### src/rtl/modport_fifo_pkg.sv
// Shared constants and helpers for the modport_fifo block.
// Holds the default data width / depth and the address-width derivation
// used by the interface, the storage array and the pointer logic.
package modport_fifo_pkg;

    localparam int DEF_DATA_W = 8;
    localparam int DEF_DEPTH  = 16;

    // Address bits needed to index DEPTH entries (DEPTH is a power of two).
    function automatic int addr_w(input int depth);
        return $clog2(depth);
    endfunction

endpackage

### src/rtl/modport_fifo_if.sv
// Handshake/data bundle between a FIFO user (master) and the FIFO (slave).
// Signals: wr_enb/data_in/rd_enb driven by master; data_out/full/empty
// (and count when FIFO_COUNT_EN is defined) driven by the FIFO.
interface modport_fifo_if
    import modport_fifo_pkg::*;
#(
    parameter int DATA_W = DEF_DATA_W,
    parameter int DEPTH  = DEF_DEPTH
);
    localparam int CNT_W = addr_w(DEPTH) + 1;

    logic              wr_enb;
    logic [DATA_W-1:0] data_in;
    logic              rd_enb;
    logic [DATA_W-1:0] data_out;
    logic              full;
    logic              empty;

`ifdef FIFO_COUNT_EN
    logic [CNT_W-1:0]  count;

    modport master (
        output wr_enb, data_in, rd_enb,
        input  data_out, full, empty, count
    );
    modport slave (
        input  wr_enb, data_in, rd_enb,
        output data_out, full, empty, count
    );
`else
    modport master (
        output wr_enb, data_in, rd_enb,
        input  data_out, full, empty
    );
    modport slave (
        input  wr_enb, data_in, rd_enb,
        output data_out, full, empty
    );
`endif

endinterface

### src/rtl/modport_fifo_mem.sv
// Storage array for modport_fifo: DEPTH x DATA_W, no reset on contents.
// Latency: write lands on the clock edge; read port is combinational.
// Backpressure: none here -- the caller only asserts we when not full.
// Ports: clk, we/wr_addr/wr_data (sync write), rd_addr/rd_data (async read).
module modport_fifo_mem
    import modport_fifo_pkg::*;
#(
    parameter  int DATA_W = DEF_DATA_W,
    parameter  int DEPTH  = DEF_DEPTH,
    localparam int AW     = addr_w(DEPTH)
) (
    input  logic              clk,
    input  logic              we,
    input  logic [AW-1:0]     wr_addr,
    input  logic [DATA_W-1:0] wr_data,
    input  logic [AW-1:0]     rd_addr,
    output logic [DATA_W-1:0] rd_data
);

    logic [DATA_W-1:0] mem [DEPTH];

    always_ff @(posedge clk) begin
        if (we) begin
            mem[wr_addr] <= wr_data;
        end
    end

    // The registered data_out stage lives in the top, giving 1-cycle read latency.
    assign rd_data = mem[rd_addr];

endmodule

### src/rtl/modport_fifo.sv
// Synchronous FIFO with pointer/flag/data_out logic; storage in modport_fifo_mem.
// Latency: write visible to a read on the next edge; data_out registered (1 cycle).
// Backpressure: writes while full are dropped, reads while empty are ignored.
// Ports: clk, rst (async active-low), bus (modport_fifo_if.slave).
// Option: define FIFO_COUNT_EN to add the registered occupancy output bus.count.
module modport_fifo
    import modport_fifo_pkg::*;
#(
    parameter int DATA_W = DEF_DATA_W,
    parameter int DEPTH  = DEF_DEPTH
) (
    input  logic            clk,
    input  logic            rst,
    modport_fifo_if.slave   bus
);

    localparam int AW = addr_w(DEPTH);
    localparam int PW = AW + 1;
    localparam logic [PW-1:0] PTR_ONE = PW'(1);

    // Pointers carry one extra wrap bit so full and empty are distinguishable.
    logic [PW-1:0]     wr_ptr;
    logic [PW-1:0]     rd_ptr;
    logic [DATA_W-1:0] data_out_q;
    logic [DATA_W-1:0] mem_rd_data;
    logic              full;
    logic              empty;
    logic              wr_acc;
    logic              rd_acc;

    // Flags depend on registered pointers only.
    assign empty = (wr_ptr == rd_ptr);
    assign full  = (wr_ptr[AW] != rd_ptr[AW]) &&
                   (wr_ptr[AW-1:0] == rd_ptr[AW-1:0]);

    // Acceptance uses the flags as they stand before the edge, so a
    // simultaneous request while empty (or full) only lets the write
    // (or read) through.
    assign wr_acc = bus.wr_enb && !full;
    assign rd_acc = bus.rd_enb && !empty;

    always_ff @(posedge clk or negedge rst) begin
        if (!rst) begin
            wr_ptr     <= '0;
            rd_ptr     <= '0;
            data_out_q <= '0;
        end else begin
            if (wr_acc) begin
                wr_ptr <= wr_ptr + PTR_ONE;
            end
            if (rd_acc) begin
                rd_ptr     <= rd_ptr + PTR_ONE;
                data_out_q <= mem_rd_data;
            end
        end
    end

    modport_fifo_mem #(
        .DATA_W (DATA_W),
        .DEPTH  (DEPTH)
    ) u_mem (
        .clk     (clk),
        .we      (wr_acc),
        .wr_addr (wr_ptr[AW-1:0]),
        .wr_data (bus.data_in),
        .rd_addr (rd_ptr[AW-1:0]),
        .rd_data (mem_rd_data)
    );

    assign bus.data_out = data_out_q;
    assign bus.full     = full;
    assign bus.empty    = empty;

`ifdef FIFO_COUNT_EN
    logic [PW-1:0] count_q;

    always_ff @(posedge clk or negedge rst) begin
        if (!rst) begin
            count_q <= '0;
        end else begin
            unique case ({wr_acc, rd_acc})
                2'b10:   count_q <= count_q + PTR_ONE;
                2'b01:   count_q <= count_q - PTR_ONE;
                default: count_q <= count_q;
            endcase
        end
    end

    assign bus.count = count_q;
`endif

endmodule

### src/flat_wrapper.sv
// flat-port wrapper written by rule: the top's interface ports become plain ports
module modport_fifo_flat import modport_fifo_pkg::*;
#(
    parameter int DATA_W = DEF_DATA_W,
    parameter int DEPTH  = DEF_DEPTH
)
  (clk, rst, bus_wr_enb, bus_data_in, bus_rd_enb, bus_data_out, bus_full, bus_empty);
  modport_fifo_if #(.DATA_W(DATA_W), .DEPTH(DEPTH)) bus_i ();
  input  logic clk;
  input  logic rst;
  input wire logic [$bits(bus_i.wr_enb)-1:0] bus_wr_enb;
  input wire logic [$bits(bus_i.data_in)-1:0] bus_data_in;
  input wire logic [$bits(bus_i.rd_enb)-1:0] bus_rd_enb;
  output wire logic [$bits(bus_i.data_out)-1:0] bus_data_out;
  output wire logic [$bits(bus_i.full)-1:0] bus_full;
  output wire logic [$bits(bus_i.empty)-1:0] bus_empty;
  assign bus_i.wr_enb = bus_wr_enb;
  assign bus_i.data_in = bus_data_in;
  assign bus_i.rd_enb = bus_rd_enb;
  assign bus_data_out = bus_i.data_out;
  assign bus_full = bus_i.full;
  assign bus_empty = bus_i.empty;
  modport_fifo #(.DATA_W(DATA_W), .DEPTH(DEPTH)) u_core (.clk(clk), .rst(rst), .bus(bus_i));
endmodule
### config.mk
export PLATFORM = ihp-sg13g2
export DESIGN_NAME = modport_fifo_flat
export DESIGN_NICKNAME = d
export VERILOG_FILES = /design/src/rtl/modport_fifo_pkg.sv /design/src/rtl/modport_fifo_if.sv /design/src/rtl/modport_fifo_mem.sv /design/src/rtl/modport_fifo.sv /design/src/flat_wrapper.sv
export SDC_FILE = /design/constraint.sdc
export NUM_CORES = 1
export LEC_CHECK = 0
export BUFFER_PORTS_ARGS = -buffer_cell sg13g2_buf_4
export CORE_ASPECT_RATIO = 2
export CORE_MARGIN = 20
export CORE_UTILIZATION = 50
export DETAILED_ROUTE_END_ITERATION = 7
export PLACE_DENSITY = 0.69
export SLEW_MARGIN = 30
export SYNTH_ARGS = -nofsm -noshare
export SYNTH_HDL_FRONTEND = slang
export SYNTH_HIERARCHICAL = 1
export SYNTH_SLANG_ARGS = --single-unit
### constraint.sdc
create_clock -name clk -period 2.4 [get_ports clk]
set_clock_uncertainty 0.05 [all_clocks]
set_input_delay 0.12 -clock clk [delete_from_list [all_inputs] [get_ports clk]]
set_output_delay 0.12 -clock clk [all_outputs]
set_load 0.02 [all_outputs]
==> reports/qor.json, run 1 <==
{
  "outcome": {"value": "complete, but fails checks"},
  "violated_checks": {"value": "max-fanout violations"},
  "grt.overflow.total": {"value": 0},
  "critical_path.startpoint": {"value": "u_core/rd_ptr[0]$_DFFE_PN0P_"},
  "dp_worst_setup_slack": {"value": 0.435, "unit": "ns"},
  "insertion_delay": {"value": 0.37, "unit": "ns"},
  "number_of_vias_after_detailed_routing": {"value": 4106},
  "grt_max_degree": {"value": 17},
  "register_bit_total_from_synthesis": {"value": 146},
  "final_hold_viol_count": {"value": 0},
  "n_antenna_cell": {"value": 0},
  "design_area": {"value": 15200, "unit": "µm²"},
  "worst_setup_hold_path_clk_slew": {"value": 0.02, "unit": "ns"},
  "timing.fmax": {"value": 510, "unit": "MHz"},
  "critPathLaunchType": {"value": "flop"},
  "final_gp_congestion": {"value": 0.483},
  "cp-end-kind": {"value": "flop"},
  "synthDominantAreaCellType": {"value": "sg13g2_dfrbpq_1"},
  "netlist-cell-type-count": {"value": 28},
  "final-max-slew-violation-count": {"value": 0},
  "global_route.usage.total": {"value": 7.26, "unit": "%"},
  "timing_worst_setup_path_type": {"value": "reg2reg"},
  "reg2reg_from": {"value": "u_core/rd_ptr[0]$_DFFE_PN0P_"},
  "die-area": {"value": 39900, "unit": "µm²"},
  "p_leak": {"value": 0.692, "unit": "µW"},
  "route.detailed.wl_per_inst": {"value": 30.6, "unit": "µm"},
  "finalSetupViolations": {"value": 0},
  "hold_path_depth": {"value": 3},
  "crit_fanout": {"value": 8},
  "grt_setup_unrepaired": {"value": "false"},
  "antenna_found_initial": {"value": 0},
  "route.final.wire_length": {"value": 20.9, "unit": "mm"},
  "post_dp_cell_area": {"value": 13400, "unit": "µm²"},
  "hpwl": {"value": 15.6, "unit": "mm"},
  "vdd.ir_drop.worst": {"value": 0.00734, "unit": "V"},
  "worst_ep_arrival_time": {"value": 2.16, "unit": "ns"},
  "whs_endpoint": {"value": "u_core/u_mem/mem[14][4]$_DFFE_PP_"},
  "post_synth.cell_area_avg": {"value": 27.2, "unit": "µm²"},
  "finalWorstPathRequiredPeriod": {"value": 1.96, "unit": "ns"},
  "io_buffers": {"value": 21},
  "initial_cell_density_of_the_core": {"value": 51.0, "unit": "%"},
  "regToRegSetupSlack": {"value": 0.44, "unit": "ns"},
  "tritoncts": {"value": "built"},
  "num_io_pins": {"value": 22},
  "tap-cell-count": {"value": 0},
  "required": {"value": 2.59, "unit": "ns"},
  "min_period_over_period": {"value": 81.8, "unit": "%"},
  "drtIter0Drc": {"value": 267},
  "pwr_density_cell": {"value": 714, "unit": "nW/µm²"},
  "first_pass_iters": {"value": 4},
  "area_delta_synth_final": {"value": 21.7, "unit": "%"},
  "synthesis.instances": {"value": 458},
  "hold_path_class": {"value": "in2reg"},
  "final_antenna_net_count": {"value": 0},
  "drc_errors": {"value": 0},
  "cts_buffers": {"value": 49},
  "die_x": {"value": 152, "unit": "µm"},
  "ctsHtreeMaxLevel": {"value": 5},
  "worst_r2r_path_depth": {"value": 8},
  "drv_cap": {"value": 0},
  "fp.dieH": {"value": 263, "unit": "µm"},
  "postLayoutCoreUtil": {"value": 62.1, "unit": "%"},
  "part_of_the_yosys_area_used_for_sequential_elements": {"value": 57.4, "unit": "%"},
  "clockBufferDepth": {"value": 3},
  "yosysTopAreaCellShare": {"value": 57.4, "unit": "%"},
  "floorplan.core_area": {"value": 24400, "unit": "µm²"},
  "ys_top_cells_by_area": {"value": "sg13g2_dfrbpq_1, sg13g2_mux2_1, sg13g2_mux4_1, sg13g2_buf_8, sg13g2_a22oi_1"},
  "worst-slew-pin-transition": {"value": 0.527, "unit": "ns"},
  "routed_via_density": {"value": 6.03},
  "timing.rr.end": {"value": "u_core/bus.data_out[3]$_DFFE_PN0P_"},
  "wire_length_of_the_first_global_routing_pass": {"value": 32.0, "unit": "mm"},
  "drv_fanout": {"value": 1},
  "drive_gt1_share": {"value": 12.0, "unit": "%"},
  "final_setup_slack_of_the_worst_path": {"value": 0.438, "unit": "ns"},
  "mappedNetlistArea": {"value": 12500, "unit": "µm²"},
  "hold_path_startpoint": {"value": "bus_data_in[4]"},
  "fp-row-count": {"value": 58},
  "cts.sinks": {"value": 146},
  "yosysWarnings": {"value": 5},
  "root_buffer_master": {"value": "sg13g2_buf_8"},
  "max-slew-margin-rel": {"value": 79.0, "unit": "%"},
  "finalSetupTns": {"value": 0, "unit": "ns"},
  "fin_nets": {"value": 681},
  "via_count_of_the_first_global_routing_pass": {"value": 4495}
}
## layout make-up
type / count / area [µm²]
Multi-Input combinational cell: 260 / 4650
Timing Repair Buffer: 81 / 824
Inverter: 3 / 16.3
Tie cell: 128 / 929
Fill cell: 1162 / 9260
Clock buffer: 49 / 1500
Sequential cell: 146 / 7150
Clock inverter: 14 / 76.2
## what timing repair did
action | CTS | global route
resized for setup | 0 | 0
setup buffers | 0 | 0
hold buffers | 9 | 0
hold endpoints to repair | 33 | 0
endpoints found under the setup margin | 0 | 0
## worst max-delay path by stage
stage / endpoint / cells after the start / slack [ns]
after floorplan: u_core/u_mem/mem[10][0]$_DFFE_PP_ / 8 / 0.90
after global placement: u_core/bus.data_out[3]$_DFFE_PN0P_ / 8 / 0.47
after detailed placement: u_core/bus.data_out[3]$_DFFE_PN0P_ / 8 / 0.43
after CTS: u_core/bus.data_out[3]$_DFFE_PN0P_ / 8 / 0.43
after global routing: u_core/bus.data_out[6]$_DFFE_PN0P_ / 8 / 0.33
final: u_core/bus.data_out[3]$_DFFE_PN0P_ / 8 / 0.44
## cells in the mapped netlist
library cell / instances
sg13g2_nor2_1: 13
sg13g2_o21ai_1: 3
sg13g2_or4_1: 2
sg13g2_xor2_1: 6
sg13g2_nor3_2: 3
sg13g2_nand2b_1: 3
sg13g2_nand2_1: 11
sg13g2_mux2_1: 128
sg13g2_nor4_1: 1
sg13g2_nand3_1: 6
sg13g2_mux2_2: 8
sg13g2_buf_8: 12
sg13g2_buf_1: 20
sg13g2_buf_2: 7
sg13g2_tiehi: 1
sg13g2_nor2b_1: 2
sg13g2_buf_4: 9
sg13g2_a21oi_1: 7
sg13g2_nand4_1: 3
sg13g2_and2_1: 1
sg13g2_inv_1: 3
sg13g2_nand3b_1: 3
sg13g2_nor3_1: 3
sg13g2_xnor2_1: 8
sg13g2_mux4_1: 32
sg13g2_and4_1: 1
sg13g2_dfrbpq_1: 146
sg13g2_a22oi_1: 16
## layout by cell type (no fill, tap or decap), types with 3 or more instances in the layout
| cell type | count |
|---|---|
| sg13g2_nand2_1 | 11 |
| sg13g2_dlygate4sd3_1 | 9 |
| sg13g2_xor2_1 | 6 |
| sg13g2_o21ai_1 | 3 |
| sg13g2_buf_1 | 50 |
| sg13g2_nand3_1 | 6 |
| sg13g2_a21oi_1 | 7 |
| sg13g2_buf_16 | 16 |
| sg13g2_inv_1 | 17 |
| sg13g2_nand3b_1 | 3 |
| sg13g2_a22oi_1 | 16 |
| sg13g2_buf_4 | 21 |
| sg13g2_nor3_1 | 3 |
| sg13g2_nand4_1 | 3 |
| sg13g2_nor2_1 | 13 |
| sg13g2_nor3_2 | 3 |
| sg13g2_xnor2_1 | 8 |
| sg13g2_dfrbpq_1 | 146 |
| sg13g2_buf_8 | 33 |
| sg13g2_nand2b_1 | 3 |
| sg13g2_mux2_2 | 8 |
| sg13g2_mux4_1 | 32 |
| sg13g2_mux2_1 | 128 |
| sg13g2_tiehi | 128 |
## flip-flops by register name, summed over array words and instances, names as in the netlist
register	cells
u_core/bus.data_out	8
u_core/u_mem/mem	128
u_core/rd_ptr	5
u_core/wr_ptr	5
## power breakdown
group / total, µW / internal [µW] / switching (µW)
Sequential: 5390 / 4920 / 467
Combinational: 2600 / 1580 / 1020
Clock: 2840 / 1990 / 845
Total: 10800 / 8490 / 2330
## cell families (layout without fill, tap and decap cells)
group / Yosys count / after routing / synth area share [%]
xor gates and xnor gates: 14 / 14 / 1.63
buffers and inverters: 51 / 147 / 5.13
muxes: 168 / 168 / 29.7
other: 1 / 128 / 0.0583
DFF: 146 / 146 / 57.4
AOI/OAI and AO/OA: 26 / 26 / 2.12
and+or+nand+nor: 52 / 52 / 3.89
## metrics by stage
stage	cells	hold slack (ns)	power, µW
after floorplan	585	0.167	7430
after global placement	609	0.258	7890
after detailed placement	609	0.259	7990
after CTS	681	0.0548	10900
after global routing	681	0.0518	11200
final	681	0.0764	10800
## critical path, cell delays in order (launching register included)
cell             delay, ns
sg13g2_dfrbpq_1       0.19
sg13g2_buf_1          0.18
sg13g2_buf_1          0.35
sg13g2_buf_1          0.30
sg13g2_buf_1          0.23
sg13g2_mux4_1         0.27
sg13g2_a22oi_1        0.09
sg13g2_nand2_1        0.07
sg13g2_mux2_1         0.11
## metal layers
layer	GRT usage (%)	vias to the layer above	share of wire, %	routed length, µm
Metal1	-	2136	-	-
Metal5	0	-	0	0
Metal2	21.1	1917	61	12800
Metal4	0	0	1.3	271
Metal3	9.50	53	37	7770
Power figures use the tool's default switching activity.
==> inputs of run 2 (changes only) <==
- ABC_AREA: default -> 1
- clock period: 2.4 -> 1.9 ns (I/O delays scaled with it)
==> run 2 against run 1 <==
The flow still finishes with violations (max-fanout violations); sequential power increased by 21%; combinational power is 40% higher; power grew 27%; fmax increased by 14%; worst setup slack worse by 0.26 ns; core utilization rose by 0.89 points; critical path type unchanged; area after synthesis up 8.9%.
==> reports/qor.json, run 2 <==
{
  "io_buffers": {"value": 21, "change": "unchanged"},
  "share_clk_of_total_power": {"value": 26.3, "unit": "%", "change": "about the same"},
  "drv_fanout": {"value": 1, "change": "unchanged"},
  "min_period_over_period": {"value": 90.8, "unit": "%", "change": "+9.0 points"},
  "ctsHtreeMaxLevel": {"value": 5, "change": "unchanged"},
  "critPathLaunchType": {"value": "flop"},
  "antenna_found_initial": {"value": 0, "change": "unchanged"},
  "worst_setup_hold_path_clk_slew": {"value": 0.03, "unit": "ns", "change": "about the same"},
  "finalSetupTns": {"value": 0, "unit": "ns", "change": "unchanged"},
  "synthDominantAreaCellType": {"value": "sg13g2_dfrbpq_1"},
  "synth.top_cells.by_count": {"value": "sg13g2_nand2_1, sg13g2_dfrbpq_1, sg13g2_o21ai_1"},
  "drv_cap": {"value": 0, "change": "unchanged"},
  "required": {"value": 2.08, "unit": "ns", "change": "-0.51 ns"},
  "root_buffer_master": {"value": "sg13g2_buf_8"},
  "crit_fanout": {"value": 8, "change": "unchanged"},
  "max_stage_delay": {"value": 0.29, "unit": "ns", "change": "-0.06 ns"},
  "hpwl": {"value": 20.9, "unit": "mm", "change": "+34%"},
  "cts_buffers": {"value": 49, "change": "unchanged"},
  "cp-end-kind": {"value": "flop"},
  "finalSetupViolations": {"value": 0, "change": "unchanged"},
  "register_bit_total_from_synthesis": {"value": 146, "change": "unchanged"},
  "postLayoutCoreUtil": {"value": 63.0, "unit": "%", "change": "+0.89 points"},
  "netlist-cell-type-count": {"value": 24, "change": "-14%"},
  "max_flop_register": {"value": "u_core/u_mem/mem"},
  "comb_power_share": {"value": 26.4, "unit": "%", "change": "+2.4 points"},
  "final_cell_mix": {"value": "sg13g2_nand2_1, sg13g2_dfrbpq_1, sg13g2_tiehi"},
  "insertion_delay": {"value": 0.37, "unit": "ns", "change": "about the same"},
  "worst_ep_arrival_time": {"value": 1.91, "unit": "ns", "change": "-0.25 ns"},
  "global_route.usage.total": {"value": 9.11, "unit": "%", "change": "+1.9 points"},
  "n_antenna_cell": {"value": 0, "change": "unchanged"},
  "post_dp_cell_area": {"value": 14800, "unit": "µm²", "change": "+11%"},
  "drtIter0Drc": {"value": 514, "change": "+93%"},
  "cts.sinks": {"value": 146, "change": "unchanged"},
  "part_of_the_yosys_area_used_for_sequential_elements": {"value": 52.8, "unit": "%", "change": "-4.7 points"},
  "fp-row-count": {"value": 60, "change": "+3.4%"},
  "grt_setup_unrepaired": {"value": "false"},
  "timing_worst_setup_path_type": {"value": "reg2reg"},
  "area_delta_synth_final": {"value": 22.4, "unit": "%"},
  "pwr_density_cell": {"value": 830, "unit": "nW/µm²", "change": "+16%"},
  "route.final.wire_length": {"value": 27.6, "unit": "mm", "change": "+32%"},
  "grt_max_degree": {"value": 17, "change": "unchanged"},
  "p_leak": {"value": 0.700, "unit": "µW", "change": "+1.3%"},
  "synthesis.instances": {"value": 893, "change": "+95%"},
  "sequentialPowerShare": {"value": 47.3, "unit": "%", "change": "-2.5 points"},
  "timing.fmax": {"value": 580, "unit": "MHz", "change": "+14%"},
  "violated_checks": {"value": "max-fanout violations"},
  "clockBufferDepth": {"value": 3, "change": "unchanged"},
  "number_of_vias_after_detailed_routing": {"value": 6563, "change": "+60%"},
  "metal3_wirelength": {"value": 9.51, "unit": "mm", "change": "+22%"},
  "route.detailed.wl_per_inst": {"value": 23.9, "unit": "µm", "change": "-22%"},
  "final_setup_slack_of_the_worst_path": {"value": 0.176, "unit": "ns", "change": "-0.262 ns"},
  "tap-cell-count": {"value": 0, "change": "unchanged"},
  "critical_path.slowest_cell": {"value": "sg13g2_dfrbpq_1"},
  "max-slew-margin-rel": {"value": 87.5, "unit": "%", "change": "+8.5 points"},
  "post_synth.cell_area_avg": {"value": 15.2, "unit": "µm²", "change": "-44%"},
  "vdd.ir_drop.worst": {"value": 0.0147, "unit": "V", "change": "+100%"},
  "routed_via_density": {"value": 5.69, "change": "-5.7%"},
  "ys_top_cells_by_area": {"value": "sg13g2_dfrbpq_1, sg13g2_nand2_1, sg13g2_o21ai_1, sg13g2_nand3_1, sg13g2_nand2b_1"},
  "fin_nets": {"value": 1154, "change": "+69%"},
  "synth_flop_cell": {"value": "sg13g2_dfrbpq_1"},
  "yosysWarnings": {"value": 5, "change": "unchanged"},
  "hold_path_class": {"value": "in2reg"},
  "outcome": {"value": "complete, but fails checks"},
  "final-max-slew-violation-count": {"value": 0, "change": "unchanged"},
  "largest_register_ffs": {"value": 128, "change": "unchanged"},
  "cts-resized-gates": {"value": 0, "change": "unchanged"},
  "via_count_of_the_first_global_routing_pass": {"value": 6259, "change": "+39%"},
  "drive_gt1_share": {"value": 11.4, "unit": "%", "change": "-0.60 points"},
  "fp.dieH": {"value": 273, "unit": "µm", "change": "+3.7%"},
  "hold-worst-slack": {"value": 0.110, "unit": "ns", "change": "+0.0334 ns"},
  "switching_share": {"value": 27.4, "unit": "%", "change": "+5.8 points"},
  "first_pass_iters": {"value": 5, "change": "+1"},
  "worst_path_most_repeated_cell": {"value": "sg13g2_nand2_2"},
  "initial_cell_density_of_the_core": {"value": 51.5, "unit": "%", "change": "+0.45 points"},
  "dp_worst_setup_slack": {"value": 0.267, "unit": "ns", "change": "-0.167 ns"},
  "finalWorstPathRequiredPeriod": {"value": 1.72, "unit": "ns", "change": "-0.238 ns"},
  "wire_length_of_the_first_global_routing_pass": {"value": 42.7, "unit": "mm", "change": "+34%"},
  "metal4RoutedLength": {"value": 2.42, "unit": "mm", "change": "+790%"},
  "die-area": {"value": 42700, "unit": "µm²", "change": "+7.0%"},
  "tritoncts": {"value": "built"},
  "yosysTopAreaCellShare": {"value": 52.8, "unit": "%", "change": "-4.7 points"},
  "design_area": {"value": 16600, "unit": "µm²", "change": "+9.5%"},
  "final_hold_viol_count": {"value": 0, "change": "unchanged"},
  "num_io_pins": {"value": 22, "change": "unchanged"},
  "cts_setup_buffers": {"value": 0, "change": "unchanged"},
  "post_cts_hold_buffer_count": {"value": 10, "change": "+1"},
  "mappedNetlistArea": {"value": 13600, "unit": "µm²", "change": "+8.9%"},
  "final_antenna_net_count": {"value": 0, "change": "unchanged"},
  "drc_errors": {"value": 0, "change": "unchanged"},
  "yosysMostFrequentCell": {"value": "sg13g2_nand2_1"},
  "die_x": {"value": 156, "unit": "µm", "change": "+3.2%"},
  "grt.overflow.total": {"value": 0, "change": "unchanged"},
  "switching_power": {"value": 3770, "unit": "µW", "change": "+62%"},
  "final_gp_congestion": {"value": 0.457, "change": "-5.3%"},
  "metal2_length": {"value": 15.6, "unit": "mm", "change": "+22%"},
  "floorplan.core_area": {"value": 26300, "unit": "µm²", "change": "+7.9%"},
  "path_cells": {"value": "xnor2_1 -> nand2_1 -> nor2_2 -> nand2_2 -> nand2_2 -> inv_1 -> inv_4 -> nor3_2 -> nand2_2 -> buf_1 -> nand2_1 -> o21ai_1"},
  "p_int": {"value": 9990, "unit": "µW", "change": "+18%"},
  "layout_commonest_cell": {"value": "sg13g2_nand2_1"},
  "worst-slew-pin-transition": {"value": 0.313, "unit": "ns", "change": "-0.214 ns"}
}
[run 2: final cells by class]
class | count | area [µm²]
clock inverter | 14 | 76.2
inverter | 74 | 417
sequential | 146 | 7150
fill | 1405 | 9760
multi-input combinational | 618 | 5330
clock buffer | 49 | 1500
tie | 128 | 929
timing repair buffer | 125 | 1180
[run 2: final timing paths]
| kind | start | end | slack, ns | cells past startpoint |
|---|---|---|---|---|
| max in group asynchronous | rst | u_core/bus.data_out[2]$_DFFE_PN0P_ | 1.06 | 4 |
| min in group asynchronous | rst | u_core/wr_ptr[2]$_DFFE_PN0P_ | 0.27 | 2 |
| worst min register to register | u_core/u_mem/mem[8][3]$_DFFE_PP_ | u_core/u_mem/mem[8][3]$_DFFE_PP_ | 0.23 | 2 |
| worst max-delay path | u_core/wr_ptr[1]$_DFFE_PN0P_ | u_core/u_mem/mem[0][0]$_DFFE_PP_ | 0.18 | 12 |
| worst max register to register | u_core/wr_ptr[1]$_DFFE_PN0P_ | u_core/u_mem/mem[0][0]$_DFFE_PP_ | 0.18 | 12 |
| worst min-delay path | bus_data_in[7] | u_core/u_mem/mem[5][7]$_DFFE_PP_ | 0.11 | 4 |
[run 2: kinds of logic after synthesis]
family | synth area share [%]
buffers and inverters | 7.87
XOR/XNOR | 1.18
flip-flops | 52.8
AO/OA/AOI/OAI | 9.85
AND/OR/NAND/NOR | 28.3
other | 0.0535
[run 2: critical path: cells and delay by family (launching register included)]
family	cells	cell delay (ns)
simple gates	7	0.75
buf+inv	3	0.33
flops	1	0.29
xor+xnor	1	0.10
compound gates	1	0.06
[run 2: power by group through the flow]
stage | clock [µW] | sequential, µW | combinational [µW]
floorplan | 0 | 6470 | 2590
global placement | 0 | 6520 | 3520
detailed placement | 0 | 6540 | 3580
CTS | 3640 | 6520 | 3620
global route | 3790 | 6600 | 4100
finish | 3620 | 6510 | 3640
[run 2: per-layer routing]
metal	part of all wire, %	global-route usage, %	vias to the layer above
Metal5	0.14	0	-
Metal4	8.8	0.952	5
Metal3	35	11.0	273
Metal2	57	26.4	2925
Metal1	-	-	3360
[run 2: per-stage QoR]
stage                     power [µW]  cells
final                          13800   1154
after global routing           14500   1154
after CTS                      13800   1154
after detailed placement       10100   1081
after global placement         10000   1080
after floorplan                 9060   1020
==> inputs of run 3 (changes only) <==
- CELL_PAD_IN_SITES_DETAIL_PLACEMENT: default -> 1
- CELL_PAD_IN_SITES_GLOBAL_PLACEMENT: default -> 1
- CORE_UTILIZATION: 50 -> 49
- PLACE_DENSITY: 0.69 -> 0.85
==> run 3 against run 2 <==
The flow still finishes with violations (max-fanout violations); non-clock buffer count increased by 2; sequential cell count unchanged; worst setup slack got worse by 0.014 ns; global-route usage increased by 1.1 points; register-to-register slack about the same; sequential power about the same; design area increased by 0.11%; critical endpoint is now u_core/u_mem/mem[1][1]$_DFFE_PP_; largest power group unchanged.
==> reports/qor.json, run 3 (synthesis gave the netlist of run 2 again) <==
{
  "hold_path_class": {"value": "in2reg"},
  "grt_setup_unrepaired": {"value": "false"},
  "die_x": {"value": 158, "unit": "µm", "change": "+0.76%"},
  "drive_gt1_share": {"value": 11.2, "unit": "%", "change": "-0.19 points"},
  "grt.overflow.total": {"value": 0, "change": "unchanged"},
  "worst_r2r_path_depth": {"value": 11, "change": "-1"},
  "worst_ep_arrival_time": {"value": 1.93, "unit": "ns", "change": "+0.02 ns"},
  "regToRegSetupSlack": {"value": 0.16, "unit": "ns", "change": "about the same"},
  "drv_cap": {"value": 0, "change": "unchanged"},
  "max_stage_delay": {"value": 0.29, "unit": "ns", "change": "about the same"},
  "finalSetupViolations": {"value": 0, "change": "unchanged"},
  "drv_fanout": {"value": 1, "change": "unchanged"},
  "hold_path_startpoint": {"value": "bus_data_in[6]"},
  "violated_checks": {"value": "max-fanout violations"},
  "final_gp_congestion": {"value": 0.456, "change": "-0.24%"},
  "insertion_delay": {"value": 0.37, "unit": "ns", "change": "about the same"},
  "grt_max_degree": {"value": 17, "change": "unchanged"},
  "metal2_length": {"value": 19.1, "unit": "mm", "change": "+22%"},
  "fp-row-count": {"value": 61, "change": "+1.7%"},
  "initial_cell_density_of_the_core": {"value": 50.2, "unit": "%", "change": "-1.3 points"},
  "finalSetupTns": {"value": 0, "unit": "ns", "change": "unchanged"},
  "sequential_cell_area": {"value": 7150, "unit": "µm²", "change": "unchanged"},
  "metal4RoutedLength": {"value": 2.30, "unit": "mm", "change": "-5.0%"},
  "max_flop_register": {"value": "u_core/u_mem/mem"},
  "io_buffers": {"value": 21, "change": "unchanged"},
  "pwr_density_cell": {"value": 845, "unit": "nW/µm²", "change": "+1.8%"},
  "timing_worst_setup_path_type": {"value": "reg2reg"},
  "hpwl": {"value": 22.5, "unit": "mm", "change": "+7.7%"},
  "numPlacedInstances": {"value": 1082, "change": "+0.093%"},
  "finalWorstPathRequiredPeriod": {"value": 1.74, "unit": "ns", "change": "+0.0139 ns"},
  "critical_path.slowest_cell": {"value": "sg13g2_nand2b_1"},
  "critPathLaunchType": {"value": "flop"},
  "first_pass_iters": {"value": 4, "change": "-1"},
  "metal3_wirelength": {"value": 10.3, "unit": "mm", "change": "+8.7%"},
  "min_period_over_period": {"value": 91.5, "unit": "%", "change": "+0.73 points"},
  "route.detailed.wl_per_inst": {"value": 27.4, "unit": "µm", "change": "+15%"},
  "clockBufferDepth": {"value": 3, "change": "unchanged"},
  "area_delta_synth_final": {"value": 22.5, "unit": "%"},
  "num-fill-cells": {"value": 1860, "change": "+32%"},
  "path_cells": {"value": "xnor2_1 -> nand2_1 -> nor2_2 -> nand2_2 -> nand2_2 -> inv_1 -> nand3_1 -> nand2b_1 -> buf_1 -> nand2_1 -> o21ai_1"},
  "cts_buffers": {"value": 49, "change": "unchanged"},
  "critical_path.n_buffers_inverters": {"value": 2, "change": "-1"},
  "num_io_pins": {"value": 22, "change": "unchanged"},
  "timing.fmax": {"value": 575, "unit": "MHz", "change": "-0.80%"},
  "number_of_vias_after_detailed_routing": {"value": 6843, "change": "+4.3%"},
  "grt_use_metal4": {"value": 0.867, "unit": "%", "change": "-0.085 points"},
  "root_buffer_master": {"value": "sg13g2_buf_8"},
  "drtIter0Drc": {"value": 546, "change": "+6.2%"},
  "final_antenna_net_count": {"value": 0, "change": "unchanged"},
  "ctsHtreeMaxLevel": {"value": 5, "change": "unchanged"},
  "cts_setup_buffers": {"value": 0, "change": "unchanged"},
  "drc_errors": {"value": 0, "change": "unchanged"},
  "outcome": {"value": "complete, but fails checks"},
  "floorplan.core_area": {"value": 27000, "unit": "µm²", "change": "+2.5%"},
  "critical_path.top_delay_family": {"value": "simple AND/OR/NAND/NOR gates"},
  "dp_worst_setup_slack": {"value": 0.179, "unit": "ns", "change": "-0.0879 ns"},
  "final_cell_mix": {"value": "sg13g2_nand2_1, sg13g2_dfrbpq_1, sg13g2_tiehi"},
  "max-slew-margin-rel": {"value": 88.1, "unit": "%", "change": "+0.58 points"},
  "vdd.ir_drop.worst": {"value": 0.0293, "unit": "V", "change": "+99%"},
  "layout_commonest_cell": {"value": "sg13g2_nand2_1"},
  "crit_fanout": {"value": 7, "change": "-1"},
  "global_route.usage.total": {"value": 10.2, "unit": "%", "change": "+1.1 points"},
  "worst-slew-pin-transition": {"value": 0.299, "unit": "ns", "change": "-0.0147 ns"},
  "cp-end-kind": {"value": "flop"},
  "die-area": {"value": 43400, "unit": "µm²", "change": "+1.6%"},
  "antenna_found_initial": {"value": 0, "change": "unchanged"},
  "final_setup_slack_of_the_worst_path": {"value": 0.162, "unit": "ns", "change": "-0.0139 ns"},
  "n_antenna_cell": {"value": 0, "change": "unchanged"},
  "routed_via_density": {"value": 5.92, "change": "+4.1%"},
  "tap-cell-count": {"value": 0, "change": "unchanged"},
  "largest_register_ffs": {"value": 128, "change": "unchanged"},
  "worst_setup_hold_path_clk_slew": {"value": 0.03, "unit": "ns", "change": "about the same"},
  "final-max-slew-violation-count": {"value": 0, "change": "unchanged"},
  "timing.rr.end": {"value": "u_core/u_mem/mem[1][1]$_DFFE_PP_"},
  "grt.busiest_layer": {"value": "Metal2"},
  "hold_path_depth": {"value": 4, "change": "unchanged"},
  "via_count_of_the_first_global_routing_pass": {"value": 6836, "change": "+9.2%"},
  "globalRoutemetal2Util": {"value": 29.9, "unit": "%", "change": "+3.5 points"},
  "wire_length_of_the_first_global_routing_pass": {"value": 49.0, "unit": "mm", "change": "+15%"},
  "fp.dieH": {"value": 275, "unit": "µm", "change": "+0.87%"},
  "whs_endpoint": {"value": "u_core/u_mem/mem[5][6]$_DFFE_PP_"},
  "cts.sinks": {"value": 146, "change": "unchanged"},
  "final_hold_viol_count": {"value": 0, "change": "unchanged"},
  "tritoncts": {"value": "built"},
  "fin_nets": {"value": 1156, "change": "+0.17%"},
  "reg2reg_from": {"value": "u_core/wr_ptr[0]$_DFFE_PN0P_"},
  "multi_input_area": {"value": 5330, "unit": "µm²", "change": "unchanged"},
  "p_leak": {"value": 0.618, "unit": "µW", "change": "-12%"},
  "fin_cells": {"value": 1156, "change": "+0.17%"},
  "route.final.wire_length": {"value": 31.7, "unit": "mm", "change": "+15%"},
  "required": {"value": 2.09, "unit": "ns", "change": "about the same"},
  "grtUsagemetal3": {"value": 11.9, "unit": "%", "change": "+0.89 points"}
}
## run 3: changes by cell type in the layout (fill, tap and decap cells not counted)
cell and change:
sg13g2_buf_1 +3, sg13g2_buf_4 -3, sg13g2_buf_8 +1, sg13g2_dlygate4sd3_1 +1
## run 3: tightest hold or removal path, stage by stage
cell and delay, ns:
sg13g2_dlygate4sd3_1 0.36, sg13g2_buf_4 0.09, sg13g2_nand2_2 0.03, sg13g2_o21ai_1 0.04
## run 3: area by class of cell
cell class                 instances  share of cell area (%)
sequential                       146                    43.1
inverter                          74                    2.51
clock inverter                    14                   0.459
tie                              128                    5.59
clock buffer                      49                    9.06
timing repair buffer             127                    7.22
multi-input combinational        618                    32.1
## run 3: power by group
group          internal (µW)  switching (µW)
combinational           1450            2390
clock                   2520            1140
sequential              6050             478
total                  10000            4020
## run 3: worst max path at each step
| stage | from | endpoint | slack [ns] | cells past startpoint |
|---|---|---|---|---|
| finish | u_core/wr_ptr[0]$_DFFE_PN0P_ | u_core/u_mem/mem[1][1]$_DFFE_PP_ | 0.16 | 11 |
| global route | u_core/wr_ptr[0]$_DFFE_PN0P_ | u_core/u_mem/mem[13][5]$_DFFE_PP_ | 0.08 | 11 |
| CTS | u_core/rd_ptr[2]$_DFFE_PN0P_ | u_core/bus.data_out[2]$_DFFE_PN0P_ | 0.15 | 11 |
| detailed placement | u_core/rd_ptr[2]$_DFFE_PN0P_ | u_core/bus.data_out[2]$_DFFE_PN0P_ | 0.18 | 11 |
| global placement | u_core/rd_ptr[2]$_DFFE_PN0P_ | u_core/bus.data_out[2]$_DFFE_PN0P_ | 0.22 | 11 |
| floorplan | u_core/wr_ptr[1]$_DFFE_PN0P_ | u_core/u_mem/mem[1][5]$_DFFE_PP_ | 0.50 | 12 |
## run 3: repair_timing
item / 4_1_cts / 5_1_grt
gates resized for setup: 0 / 1
endpoints found under the hold margin: 36 / 0
hold buffers: 11 / 0
endpoints found under the setup margin: 0 / 1
## run 3: routing by layer
layer	vias to the layer above	part of all wire [%]
Metal1	3371	-
Metal2	3200	60
Metal3	268	33
Metal4	4	7.2
Metal5	-	0.076
## run 3: stage by stage
step / utilization (%) / instance area, µm² / power [µW] / hold slack (ns)
finish: 61.5 / 16600 / 14000 / 0.231
global route: 61.5 / 16600 / 14700 / 0.215
CTS: 61.5 / 16600 / 14000 / 0.204
detailed placement: 55.0 / 14800 / 10200 / 0.220
global placement: 55.0 / 14800 / 10100 / 0.216
floorplan: - / 14500 / 9060 / 0.138
